### src/rtl/riscv_pkg.sv
// Shared RV32 core types and constants.
// Fetch-to-decode bundle and reset vector.
package riscv_pkg;

  localparam int XLEN = 32;
  localparam int ILEN = 32;

  localparam logic [XLEN-1:0] RESET_VECTOR = 32'h0000_0000;

  typedef struct packed {
    logic [ILEN-1:0] instr;
    logic [XLEN-1:0] pc;
  } instr_pc_t;

endpackage

### src/rtl/fetch_fifo.sv
// Small synchronous FIFO with flush.
// Used for prefetch data and in-flight pc tags.
module fetch_fifo #(
  parameter int DEPTH = 2,
  parameter int WIDTH = 32
) (
  input  logic                       clk,
  input  logic                       reset,
  input  logic                       flush_i,
  input  logic                       push_i,
  input  logic [WIDTH-1:0]           data_i,
  input  logic                       pop_i,
  output logic [WIDTH-1:0]           data_o,
  output logic [$clog2(DEPTH):0]     count_o,
  output logic                       full_o,
  output logic                       empty_o
);

  localparam int AW = $clog2(DEPTH);
  localparam int CW = AW + 1;

  logic [WIDTH-1:0] mem_q [DEPTH];
  logic [AW-1:0]    wr_q, rd_q;
  logic [CW-1:0]    cnt_q;
  logic             do_push, do_pop;

  assign full_o  = (cnt_q == CW'(DEPTH));
  assign empty_o = (cnt_q == '0);
  assign count_o = cnt_q;
  assign data_o  = mem_q[rd_q];

  // A full FIFO still takes a push when the head leaves this cycle.
  assign do_push = push_i & (~full_o | pop_i);
  assign do_pop  = pop_i & ~empty_o;

  // Pointer and occupancy update; flush empties like reset.
  always_ff @(posedge clk) begin
    if (reset || flush_i) begin
      wr_q  <= '0;
      rd_q  <= '0;
      cnt_q <= '0;
    end else begin
      if (do_push) wr_q <= wr_q + 1'b1;
      if (do_pop)  rd_q <= rd_q + 1'b1;
      cnt_q <= cnt_q + CW'(do_push) - CW'(do_pop);
    end
  end

  // Storage write; contents are don't-care while empty.
  always_ff @(posedge clk) begin
    if (do_push && !reset && !flush_i) mem_q[wr_q] <= data_i;
  end

endmodule

### src/rtl/instr_fetch_unit.sv
// RV32 fetch front end: PC, credit-based
// imem requests, prefetch FIFO, redirects.
module instr_fetch_unit
  import riscv_pkg::*;
#(
  parameter logic [XLEN-1:0] RESET_PC   = RESET_VECTOR,
  parameter int              FIFO_DEPTH = 2
) (
  input  logic            clk,
  input  logic            reset,
  output logic            imem_req,
  output logic [XLEN-1:0] imem_addr,
  input  logic            imem_gnt,
  input  logic            imem_rvalid,
  input  logic [ILEN-1:0] imem_rdata,
  input  logic            redirect_valid,
  input  logic [XLEN-1:0] redirect_pc,
  output logic            instr_valid,
  input  logic            instr_ready,
  output logic [ILEN-1:0] instr,
  output logic [XLEN-1:0] instr_pc
);

  localparam int CW = $clog2(FIFO_DEPTH) + 1;

  logic [XLEN-1:0] pc_q, pc_d;
  logic [CW-1:0]   drop_q, drop_d;

  logic [CW-1:0]   d_cnt, t_cnt;
  logic            d_full, d_empty;
  logic            t_full, t_empty;
  logic [CW:0]     used;
  logic            xfer;
  logic            keep;
  logic            d_push, d_pop;
  logic [XLEN-1:0] tag_pc;
  instr_pc_t       d_in, d_head;
  logic            unused_bits;

  assign unused_bits = ^{redirect_pc[1:0], t_empty};

  // Buffered plus in-flight words bound the credit.
  assign used = {1'b0, d_cnt} + {1'b0, t_cnt};

  assign imem_req  = ~reset & ~d_full & ~t_full
                   & (used < (CW+1)'(FIFO_DEPTH));
  assign imem_addr = pc_q;
  assign xfer      = imem_req & imem_gnt;

  assign keep   = imem_rvalid & (drop_q == '0);
  assign d_push = keep & ~redirect_valid;
  assign d_pop  = instr_valid & instr_ready
                & ~redirect_valid;

  assign d_in.instr = imem_rdata;
  assign d_in.pc    = tag_pc;

  fetch_fifo #(
    .DEPTH (FIFO_DEPTH),
    .WIDTH (XLEN)
  ) u_tag_q (
    .clk     (clk),
    .reset   (reset),
    .flush_i (1'b0),
    .push_i  (xfer),
    .data_i  (pc_q),
    .pop_i   (imem_rvalid),
    .data_o  (tag_pc),
    .count_o (t_cnt),
    .full_o  (t_full),
    .empty_o (t_empty)
  );

  fetch_fifo #(
    .DEPTH (FIFO_DEPTH),
    .WIDTH ($bits(instr_pc_t))
  ) u_data_q (
    .clk     (clk),
    .reset   (reset),
    .flush_i (redirect_valid),
    .push_i  (d_push),
    .data_i  (d_in),
    .pop_i   (d_pop),
    .data_o  (d_head),
    .count_o (d_cnt),
    .full_o  (d_full),
    .empty_o (d_empty)
  );

  assign instr_valid = ~reset & ~d_empty;
  assign instr       = instr_valid ? d_head.instr : '0;
  assign instr_pc    = instr_valid ? d_head.pc : '0;

  // Next PC and drop count; a redirect overrides everything.
  always_comb begin
    pc_d   = pc_q;
    drop_d = drop_q;
    if (redirect_valid) begin
      pc_d   = {redirect_pc[XLEN-1:2], 2'b00};
      drop_d = t_cnt + CW'(xfer) - CW'(imem_rvalid);
    end else begin
      if (xfer) pc_d = pc_q + 32'd4;
      if (imem_rvalid && drop_q != '0)
        drop_d = drop_q - 1'b1;
    end
  end

  // PC and drop counter registers.
  always_ff @(posedge clk) begin
    if (reset) begin
      pc_q   <= RESET_PC;
      drop_q <= '0;
    end else begin
      pc_q   <= pc_d;
      drop_q <= drop_d;
    end
  end

endmodule

### config.mk
export PLATFORM = ihp-sg13g2
export DESIGN_NAME = instr_fetch_unit
export DESIGN_NICKNAME = d
export VERILOG_FILES = /design/src/rtl/riscv_pkg.sv /design/src/rtl/fetch_fifo.sv /design/src/rtl/instr_fetch_unit.sv
export SDC_FILE = /design/constraint.sdc
export NUM_CORES = 1
export LEC_CHECK = 0
export BUFFER_PORTS_ARGS = -buffer_cell sg13g2_buf_4
export CAP_MARGIN = 20
export CORE_MARGIN = 20
export CORE_UTILIZATION = 53
export CTS_BUF_LIST = sg13g2_buf_8
export CTS_CLUSTER_DIAMETER = 200
export DETAILED_ROUTE_END_ITERATION = 10
export GPL_ROUTABILITY_DRIVEN = 0
export PLACE_DENSITY = 0.8
export SYNTH_ARGS = -nofsm -noshare
export SYNTH_HDL_FRONTEND = slang
export SYNTH_SLANG_ARGS = --single-unit
export TNS_END_PERCENT = 50
### constraint.sdc
create_clock -name clk -period 1.3 [get_ports clk]
set_clock_uncertainty 0.05 [all_clocks]
set_input_delay 0.26 -clock clk [delete_from_list [all_inputs] [get_ports clk]]
set_output_delay 0.26 -clock clk [all_outputs]
set_load 0.02 [all_outputs]
# After elaboration in Yosys (flattened, before gate mapping)
# Memories as Yosys holds them, arrays and structs flattened. A register that Yosys moved wholly into a read port is not among the register bits.
# Index checks and enable logic that the tools add are counted.
# classes
n_eq_ne	2
n_div	0
order_cmp	1
reduce_logical	14
n_shift	0
n_mux	14
n_addsub	13
bitwise	21
mul	0
# ops
op	n
32-bit 2-to-1 mux	4
32-bit by 3-bit adder with 32-bit output (second input constant)	1
1-bit AND	13
1-bit 2-to-1 mux	8
2-bit by 1-bit adder with 2-bit output	3
2-bit logical NOT	3
1-bit NOT	6
2-bit nonzero test	3
2-bit by 1-bit subtractor with 2-bit output	3
1-bit adder (second input constant)	4
2-bit == test (second input constant)	2
1-bit logical AND	4
2-bit 2-to-1 mux	2
2-bit by 2-bit adder with 3-bit output	1
3-bit by 2-bit less-than comparator with 1-bit output (second input constant)	1
1-bit logical NOT	2
1-bit OR	2
2-bit OR reduction	1
2-bit by 1-bit subtractor with 2-bit output (second input constant)	1
1-bit logical OR	1
# word_totals
out_inout_bits	98
ram_bits	192
mem_count	2
reg_bits	42
input_bits	70
word_cells	76
latch_bits	0
mem_bits_ro	0
# memory_table
name	words	word_bits	rd	rd_ports_with_merged_regs	wr	line	source
u_data_q.mem_q	2	64	1	1	1	fetch_fifo.sv:22	logic [WIDTH-1:0] mem_q [DEPTH];
u_tag_q.mem_q	2	32	1	1	1	fetch_fifo.sv:22	

# Longest topological paths before layout
# Gate-level depths: netlist of the first run.
# logic_depth
word_depth	11
mapped_depth	10

# Modules after synthesis
# From an unflattened synthesis of the first run, not the netlist that was laid out.
# hier_totals
hier_cells	891
area_unflattened_um2	20836.6
# modules_own_cells
module	cells_per_inst	area_each_um2	n_inst
fetch_fifo (u_data_q)	376	10850.1	1
fetch_fifo (u_tag_q)	203	5631.9	1
instr_fetch_unit	312	4354.6	1

# Worst setup path before layout of the first run
# Ideal clock, no wire load.
# synth_timing
kind	register to register
from	register pc_q[8] (netlist: imem_addr[8])
to	register pc_q[27] (netlist: imem_addr[27])
arrival_ps	1137
t_required_ps	1121
period_less_slack_ps	1316
setup_slack_ps	-16
path_stages_with_launch	8
path_cell_list	dfrbpq_1 buf_2 and4_1 nand4_1 buf_2 nor4_2 mux2_1 nor3_1
# synth_between
elab_chain_len	3
# synth_lines
item	line	source
start, declared	instr_fetch_unit.sv:26	logic [XLEN-1:0] pc_q, pc_d;
start signal, assigned	instr_fetch_unit.sv:114	pc_q <= pc_d;
32-bit by 3-bit adder with 32-bit output	instr_fetch_unit.sv:102	if (xfer) pc_d = pc_q + 32'd4;
32-bit 2-to-1 mux	instr_fetch_unit.sv:102	
32-bit 2-to-1 mux	instr_fetch_unit.sv:98	if (redirect_valid) begin
# Every way passes these cells. The select of a mux whose other input is x is not followed.
# A chain may end at the register's enable or synchronous reset.

# Worst setup path after layout of the first run
# layout_timing
from	register u_data_q.cnt_q[1] (netlist: u_data_q.count_o[1])
to	register drop_q[1]
# layout_between
elab_chain_len	9
elab_cells_between_ends	11
cone_classes	add/sub: 3; order compare: 1; eq/ne: 1; mux: 1; bitwise: 5
# layout_lines
item	line	source
start, declared	fetch_fifo.sv:24	logic [CW-1:0] cnt_q;
start signal, assigned	fetch_fifo.sv:45	cnt_q <= cnt_q + CW'(do_push) - CW'(do_pop);
parallel branches: the longest is 4 deep, another holds 2-bit by 2-bit adder with 3-bit output	n/a	
1-bit AND (*)	instr_fetch_unit.sv:46	& (used < (CW+1)'(FIFO_DEPTH));
1-bit AND (*)	instr_fetch_unit.sv:48	assign xfer = imem_req & imem_gnt;
2-bit by 1-bit adder with 2-bit output (*)	instr_fetch_unit.sv:100	drop_d = t_cnt + CW'(xfer) - CW'(imem_rvalid);
2-bit by 1-bit subtractor with 2-bit output (*)	instr_fetch_unit.sv:100	
2-bit 2-to-1 mux (*)	instr_fetch_unit.sv:98	
end signal, assigned	instr_fetch_unit.sv:115	drop_q <= drop_d;
end, declared	instr_fetch_unit.sv:27	logic [CW-1:0] drop_q, drop_d;
# Mark *: on every way between the ends.

==> results.sh, run 1 <==
export IMPL_instances_no_fill=1594
export IMPL_timing_fmax_mhz=717
export IMPL_pre_cts_slack_ns=-0.128
export IMPL_wl_per_cell_um=25.8
export IMPL_io_pins=168
export IMPL_syn_area_um2=20200
export IMPL_worst_pin_slew_ns=0.213
export IMPL_synth_area_per_cell_um2=19.2
export IMPL_cts_tree="built"
export IMPL_fp_coreArea_um2=36800
export IMPL_seq_area_frac_synth_pct=54.8
export IMPL_leakage_nw=820
export IMPL_cts_sinks=226
export IMPL_die_width_um=235
export IMPL_taps=0
export IMPL_first_iter_violations=431
export IMPL_ys_flop_type="dfrbpq_1"
export IMPL_grt_overflow=0
export IMPL_startpoint_type="flop"
export IMPL_cts_buffers=38
export IMPL_placed_cells=1526
export IMPL_slew_headroom_pct=91.5
export IMPL_yosys_register_bits=226
export IMPL_hp_class="primary input to flop"
export IMPL_min_period_ns=1.40
export IMPL_grt_pass1_wl_um=60100
export IMPL_syn_instance_count=1054
export IMPL_initial_core_util_pct=54.8
export IMPL_routed_wl_um=41100
export IMPL_arrival_ns=1.47
export IMPL_dieArea_um2=55300
export IMPL_fin_total_pwr_w=0.0176
export IMPL_fin_area_um2=28100
export IMPL_post_dp_hpwl_um=30300
export IMPL_via_per_inst=5.41
export IMPL_grt_pass1_vias=8910
export IMPL_setup_viol=168
export IMPL_postPlaceCellArea_um2=25000
export IMPL_firstDrtPassIters=5
export IMPL_vias=8626
export IMPL_clockBufferDepth=3
export IMPL_root_buffer="buf_8"
export IMPL_nNetsFinal=1662
export IMPL_hold_viol_final=0
export IMPL_yosysUniqueCellTypes=34
export IMPL_rows=50
export IMPL_cap_violations=0
export IMPL_synthToLayoutAreaGrowth_pct=39.4
export IMPL_rsz0062_at_grt="yes"
export IMPL_slew_violations=0
export IMPL_route_detailed_drc=0
export IMPL_violations="negative setup slack"
export IMPL_grt_start_max_net_pins=9
export IMPL_drtAntennaViolNets=0
export IMPL_cts_max_level=3
export IMPL_power_density_nw_per_um2=625
export IMPL_diodes=0
export IMPL_grt_usage_pct=9.21
export IMPL_path_max_fanout=5
export IMPL_worstSetupPathType="flop to flop"
export IMPL_ff_latch_area_um2=11100
export IMPL_clk_pin_slew_ns=0.04
export IMPL_layout_drive_gt1_share_pct=28.0
export IMPL_setup_slack_ns=-0.0954
export IMPL_cp_required_ns=1.37
export IMPL_die_y_um=235
export IMPL_multi_input_area_um2=8180
export IMPL_finalCritPeriodShare_pct=107
export IMPL_end_kind="flop"
export IMPL_drv_fanout=0
export IMPL_portBuffers=161
export IMPL_antenna_found_initial=0
export IMPL_status="complete, but fails checks"
export IMPL_fill_cells=1404
export IMPL_insertion_delay_ns=0.28
export IMPL_worst_ir_drop_vdd_uv=9830
export IMPL_yosysWarnings=1
==> what timing repair did <==
action	in CTS	in global routing
endpoints found under the setup margin	87	266
hold buffers	0	0
setup buffers	5	21
pin swaps	15	73
gates resized for setup	92	175
==> registers in the layout, summed over array words and instances (netlist names), 2 cells and up, named ones only <==
signal / flops
imem_addr: 30
drop_q: 2
u_tag_q.mem_q: 60
u_tag_q.count_o: 2
u_data_q.count_o: 2
u_data_q.mem_q: 124
==> layout by cell type (no fill, tap or decap), drive strengths merged <==
cell type and count:
buf 414, dfrbpq 226, and2 9, nor2b 94, a21oi 151, nand4 11, xor2 7, nand3 13
nor3 16, or2 3, nand2b 3, nor2 108, tiehi 226, nand3b 1, a221oi 2, o21ai 65
inv 12, and4 4, nand2 50, xnor2 21, nor4 22, or4 3, mux2 121, tielo 4
and3 7, a21o 1
==> area by class of cell <==
cell class / instances / share of cell area [%]
clock buffers: 41 / 3.44
multi-input cells: 712 / 29.1
tie cells: 230 / 5.93
inverters: 11 / 0.277
clock inverters: 1 / 0.0645
repair buffers: 373 / 21.8
flip-flops and latches: 226 / 39.4
==> routing by layer <==
metal | wire length [um] | vias up | part of all wire (%) | track usage (%)
Metal5 | 0 | - | 0 | 0
Metal3 | 17400 | 117 | 42 | 14.5
Metal1 | - | 4645 | - | -
Metal2 | 23100 | 3864 | 56 | 23.2
Metal4 | 669 | 0 | 1.6 | 0.0635
==> cell usage after synthesis (11+ instances only) <==
| library cell | count | area, um2 |
|---|---|---|
| buf_2 | 21 | 191 |
| xnor2_1 | 21 | 305 |
| buf_4 | 13 | 189 |
| dfrbpq_1 | 226 | 11100 |
| nor2_1 | 107 | 777 |
| nor3_1 | 15 | 136 |
| buf_1 | 47 | 341 |
| a21oi_1 | 151 | 1370 |
| nand4_1 | 11 | 120 |
| mux2_1 | 121 | 2200 |
| o21ai_1 | 65 | 590 |
| nand2_1 | 50 | 363 |
| inv_1 | 11 | 59.9 |
| nand3_1 | 13 | 118 |
| buf_8 | 20 | 472 |
| nor4_2 | 17 | 370 |
| nor2b_1 | 94 | 853 |
==> where the power goes <==
part | internal [W] | total, W | switching, W
registers | 0.0108 | 0.0112 | 0.000393
logic | 0.00125 | 0.00228 | 0.00103
clock network | 0.00234 | 0.00411 | 0.00177
total | 0.0144 | 0.0176 | 0.00320
==> per-stage QoR <==
stage               util (%)  setup TNS, ns  hold slack (ns)
floorplan                  -              0            0.210
global placement        67.8         -10.43            0.220
detailed placement      67.8         -14.23            0.227
CTS                     72.3          -4.22           0.0759
global route            76.4         -23.35           0.0729
finish                  76.4          -7.31            0.106
==> critical path: stages, from the launching register on <==
cell and delay [ns]:
dfrbpq_2 0.19, buf_4 0.08, buf_8 0.07, nor3_2 0.12
buf_2 0.12, and3_2 0.19, buf_1 0.10, nand2_2 0.06
and3_1 0.09, a221oi_1 0.16
==> final timing paths <==
| path | startpoint | cells after the start | to | slack [ns] |
|---|---|---|---|---|
| worst max-delay path | u_data_q.count_o[1] | 9 | drop_q[1] | -0.1 |
| worst min-delay path | redirect_pc[16] | 3 | imem_addr[16] | 0.11 |
| worst max register to register | u_data_q.count_o[1] | 9 | drop_q[1] | -0.1 |
| worst min register to register | u_data_q.mem_q[1][3] | 2 | u_data_q.mem_q[1][3] | 0.23 |
==> cell families after synthesis <==
kind of cell           count (synthesis)  synth area share [%]
AND/OR/NAND/NOR                      344                  15.6
flip-flops                           226                  54.8
AO/OA/AOI/OAI                        219                  9.91
multiplexers                         121                  10.9
buffers and inverters                114                  6.65
XOR/XNOR                              28                  2.01
other                                  2                0.0719
No activity file was read; power rests on OpenSTA's default activity.
==> run 2, diff against run 1 <==
--- a/config.mk
+++ b/config.mk
@@ -14,6 +14,7 @@
 export DETAILED_ROUTE_END_ITERATION = 10
 export GPL_ROUTABILITY_DRIVEN = 0
 export PLACE_DENSITY = 0.8
+export RECOVER_POWER = 50
 export SYNTH_ARGS = -nofsm -noshare
 export SYNTH_HDL_FRONTEND = slang
 export SYNTH_SLANG_ARGS = --single-unit
==> results.sh, run 2 (synthesis gave the netlist of run 1 again) <==
export IMPL_route_detailed_drc=0
export IMPL_cts_buffers=38
export IMPL_p_seq_share_pct=63.7
export IMPL_cp_required_ns=1.37
export IMPL_io_pins=168
export IMPL_wl_per_cell_um=25.8
export IMPL_hold_viol_final=0
export IMPL_finalCritPeriodShare_pct=107
export IMPL_clockBufferDepth=3
export IMPL_path_max_fanout=5
export IMPL_slew_violations=0
export IMPL_taps=0
export IMPL_utilization_pct=76.4
export IMPL_worst_pin_slew_ns=0.213
export IMPL_dieArea_um2=55300
export IMPL_initial_core_util_pct=54.8
export IMPL_timing_fmax_mhz=717
export IMPL_hp_class="primary input to flop"
export IMPL_worstSetupPathType="flop to flop"
export IMPL_ff_latch_area_um2=11100
export IMPL_clk_pin_slew_ns=0.04
export IMPL_fill_cells=1404
export IMPL_die_y_um=235
export IMPL_final_common_cell="tiehi"
export IMPL_grt_pass1_wl_um=60100
export IMPL_end_kind="flop"
export IMPL_grt_pass1_vias=8910
export IMPL_cap_violations=0
export IMPL_placed_cells=1526
export IMPL_grt_start_max_net_pins=9
export IMPL_layout_drive_gt1_share_pct=27.9
export IMPL_insertion_delay_ns=0.28
export IMPL_rsz0062_at_grt="yes"
export IMPL_instances_no_fill=1594
export IMPL_portBuffers=161
export IMPL_leakage_nw=820
export IMPL_setup_tns_final_ns=-7.29
export IMPL_diodes=0
export IMPL_startpoint_type="flop"
export IMPL_swShare_pct=18.2
export IMPL_rows=50
export IMPL_p_sw_w=0.00320
export IMPL_arrival_ns=1.47
export IMPL_drtAntennaViolNets=0
export IMPL_setup_viol=168
export IMPL_grt_overflow=0
export IMPL_drv_fanout=0
export IMPL_first_iter_violations=431
export IMPL_post_dp_hpwl_um=30300
export IMPL_cts_sinks=226
export IMPL_multi_input_area_um2=8180
export IMPL_power_density_nw_per_um2=626
export IMPL_vias=8635
export IMPL_firstDrtPassIters=5
export IMPL_status="complete, but fails checks"
export IMPL_nNetsFinal=1662
export IMPL_worst_ir_drop_vdd_uv=9830
export IMPL_root_buffer="buf_8"
export IMPL_cts_max_level=3
export IMPL_violations="negative setup slack"
export IMPL_hold_buffers=0
export IMPL_fin_area_um2=28100
export IMPL_combPwrFrac_pct=13.0
export IMPL_via_per_inst=5.42
export IMPL_final_cell_mix="tiehi, dfrbpq_1, buf_4, a21oi_1, mux2_1"
export IMPL_internal_power_w=0.0144
export IMPL_largest_reg_flops=124
export IMPL_min_period_ns=1.40
export IMPL_slew_headroom_pct=91.5
export IMPL_pre_cts_slack_ns=-0.128
export IMPL_regMostFlops="u_data_q.mem_q"
export IMPL_cts_tree="built"
export IMPL_postPlaceCellArea_um2=25000
export IMPL_antenna_found_initial=0
export IMPL_routed_wl_um=41200
export IMPL_fp_coreArea_um2=36800
export IMPL_grt_usage_pct=9.21
export IMPL_synthToLayoutAreaGrowth_pct=39.3
export IMPL_setup_slack_ns=-0.0954
export IMPL_die_width_um=235
export IMPL_p_clk_share_pct=23.4
## run 2: cell count changes in the layout (fill, tap and decap cells not counted)
cell / before / now
buf_1: 96 / 97
dfrbpq_1: 221 / 222
buf_4: 147 / 146
dfrbpq_2: 5 / 4
## run 2: final timing paths
kind                             start                   end  slack [ns]  cells past startpoint
setup reg to reg   u_data_q.count_o[1]             drop_q[1]        -0.1                      9
hold reg to reg   u_data_q.mem_q[1][3]  u_data_q.mem_q[1][3]        0.23                      2
setup / recovery   u_data_q.count_o[1]             drop_q[1]        -0.1                      9
hold / removal         redirect_pc[16]         imem_addr[16]        0.11                      3
## run 2: power groups by stage
stage	Combinational, W	Clock, W	Sequential [W]
finish	0.00228	0.00411	0.0112
global route	0.00250	0.00442	0.0113
CTS	0.00207	0.00416	0.0112
detailed placement	0.00199	0	0.0113
global placement	0.00192	0	0.0112
floorplan	0.00139	0	0.0112
## run 2: cell type report
| type | count | share of cell area (%) |
|---|---|---|
| Timing Repair Buffer | 373 | 21.8 |
| Multi-Input combinational cell | 712 | 29.1 |
| Sequential cell | 226 | 39.4 |
| Tie cell | 230 | 5.93 |
| Inverter | 11 | 0.277 |
| Clock buffer | 41 | 3.44 |
| Clock inverter | 1 | 0.0645 |
## run 2: what timing repair did
| action | CTS | global route |
|---|---|---|
| cloned | 0 | 0 |
| setup buffers | 5 | 21 |
| endpoints found under the hold margin | 0 | 0 |
| resized for setup | 92 | 175 |
| pin swaps | 15 | 73 |
| endpoints found under the setup margin | 87 | 266 |
## run 2: layer usage
layer   global-route usage [%]  routed length (um)  part of all wire, %  up-vias
Metal5                       0                   0                    0        -
Metal4                  0.0635                 680                  1.7        0
Metal3                    14.5               17400                   42      117
Metal2                    23.2               23100                   56     3873
Metal1                       -                   -                    -     4645
## run 2: through the flow
step,hold WS [ns],total power [W]
2_1_floorplan,0.210,0.0126
3_3_place_gp,0.220,0.0132
3_5_place_dp,0.227,0.0133
4_1_cts,0.0759,0.0174
5_1_grt,0.0729,0.0182
6_report,0.106,0.0176
## run 2: critical path, cell delays in order, from the launching register on
cell	delay, ns
dfrbpq_2	0.19
buf_4	0.08
buf_8	0.07
nor3_2	0.12
buf_2	0.12
and3_2	0.19
buf_1	0.10
nand2_2	0.06
and3_1	0.09
a221oi_1	0.16
==> run 3, diff against run 2 <==
--- a/config.mk
+++ b/config.mk
@@ -13,9 +13,11 @@
 export CTS_CLUSTER_DIAMETER = 200
 export DETAILED_ROUTE_END_ITERATION = 10
 export GPL_ROUTABILITY_DRIVEN = 0
-export PLACE_DENSITY = 0.8
+export PLACE_DENSITY = 0.79
 export RECOVER_POWER = 50
+export SLEW_MARGIN = 15
 export SYNTH_ARGS = -nofsm -noshare
 export SYNTH_HDL_FRONTEND = slang
+export SYNTH_HIERARCHICAL = 1
 export SYNTH_SLANG_ARGS = --single-unit
 export TNS_END_PERCENT = 50
==> results.sh, run 3 <==
export IMPL_portBuffers=163
export IMPL_route_detailed_drc=0
export IMPL_status="complete, but fails checks"
export IMPL_firstDrtPassIters=4
export IMPL_dr_wl_metal4_um=165
export IMPL_synthToLayoutAreaGrowth_pct=37.9
export IMPL_clk_pin_slew_ns=0.03
export IMPL_grt_start_max_net_pins=9
export IMPL_cts_tree="built"
export IMPL_via_per_inst=5.20
export IMPL_yosysWarnings=5
export IMPL_routedLengthmetal2_um=20800
export IMPL_path_max_fanout=8
export IMPL_largest_reg_flops=128
export IMPL_grt_pass1_vias=8318
export IMPL_cts_buffers=39
export IMPL_worst_pin_slew_ns=0.241
export IMPL_placed_cells=1397
export IMPL_clockBufferDepth=3
export IMPL_hold_viol_final=0
export IMPL_syn_instance_count=890
export IMPL_vias=7589
export IMPL_slew_violations=0
export IMPL_power_density_nw_per_um2=599
export IMPL_antenna_found_initial=0
export IMPL_rsz0062_at_grt="yes"
export IMPL_setup_viol=278
export IMPL_worst_ir_drop_vdd_uv=14100
export IMPL_postPlaceCellArea_um2=25700
export IMPL_grt_usage_pct=8.65
export IMPL_setup_slack_ns=-0.203
export IMPL_initial_core_util_pct=54.6
export IMPL_synth_area_per_cell_um2=23.4
export IMPL_drv_fanout=0
export IMPL_leakage_nw=874
export IMPL_first_iter_violations=276
export IMPL_grt_pass1_wl_um=58200
export IMPL_arrival_ns=1.19
export IMPL_fin_total_pwr_w=0.0172
export IMPL_final_cell_mix="mux2_1, tiehi, dfrbpq_1, buf_8, buf_4"
export IMPL_timing_fmax_mhz=665
export IMPL_cp_required_ns=0.99
export IMPL_rows=51
export IMPL_dieArea_um2=56800
export IMPL_root_buffer="buf_8"
export IMPL_min_period_ns=1.50
export IMPL_die_width_um=238
export IMPL_diodes=0
export IMPL_regMostFlops="u_data_q/mem_q"
export IMPL_fin_area_um2=28700
export IMPL_pre_cts_slack_ns=-0.208
export IMPL_cts_max_level=3
export IMPL_routed_wl_metal3_um=17200
export IMPL_nNetsFinal=1528
export IMPL_instances_no_fill=1459
export IMPL_cts_sinks=234
export IMPL_cap_violations=0
export IMPL_insertion_delay_ns=0.27
export IMPL_grt_overflow=0
export IMPL_syn_area_um2=20800
export IMPL_taps=0
export IMPL_routed_wl_um=38100
export IMPL_io_pins=168
export IMPL_slew_headroom_pct=90.4
export IMPL_end_kind="primary output"
export IMPL_finalCritPeriodShare_pct=116
export IMPL_drtAntennaViolNets=0
export IMPL_final_common_cell="mux2_1"
export IMPL_setup_tns_final_ns=-30.18
export IMPL_violations="negative setup slack"
export IMPL_post_dp_hpwl_um=29000
export IMPL_hp_class="primary input to flop"
export IMPL_layout_drive_gt1_share_pct=24.7
export IMPL_wl_per_cell_um=26.1
export IMPL_die_y_um=238
export IMPL_worstSetupPathType="flop to primary output"
export IMPL_fp_coreArea_um2=38100
export IMPL_startpoint_type="flop"
[run 3: layout make-up]
class | instances | area [um2]
clock inverters | 1 | 18.1
clock buffers | 41 | 967
fillers | 1462 | 9390
flip-flops and latches | 234 | 11500
repair buffers | 347 | 6040
tie cells | 244 | 1770
inverters | 19 | 118
multi-input cells | 573 | 8340
[run 3: critical path: stages (launching register included)]
cell and delay (ns):
dfrbpq_2 0.20, buf_8 0.07, nor2_2 0.03, nor2_2 0.07, buf_8 0.10, buf_16 0.08, buf_16 0.08, buf_2 0.07
and2_1 0.12, buf_8 0.10
[run 3: final timing paths]
check	endpoint	slack, ns	from	depth (start not counted)
max	instr[23]	-0.20	u_data_q/count_o[0]	9
min	imem_addr[8]	0.12	redirect_pc[8]	3
max reg2reg	u_tag_q/mem_q[0][19]	-0.19	u_data_q/count_o[0]	11
min reg2reg	u_data_q/mem_q[0][19]	0.27	u_data_q/mem_q[0][19]	1
[run 3: report_power, final]
group / total, W / internal, W / switching, W
sequential: 0.0113 / 0.0110 / 0.000315
combinational: 0.00180 / 0.00110 / 0.000692
clock: 0.00413 / 0.00234 / 0.00179
total: 0.0172 / 0.0144 / 0.00280
[run 3: layer usage]
metal,part of all wire [%],GRT usage [%]
Metal5,0,0
Metal4,0.43,0
Metal3,45,14.6
Metal2,54,20.7
[run 3: repair_timing]
item | 4_1_cts | 5_1_grt
cloned | 0 | 0
hold buffers | 0 | 0
pin swaps | 22 | 42
gates resized for setup | 135 | 88
setup endpoints to repair | 289 | 290
setup buffers | 11 | 9
[run 3: through the flow]
step / hold slack [ns] / util, %
global placement: 0.247 / 67.4
global route: 0.0827 / 75.4
finish: 0.119 / 75.4
CTS: 0.0886 / 73.4
detailed placement: 0.252 / 67.4
floorplan: 0.230 / -
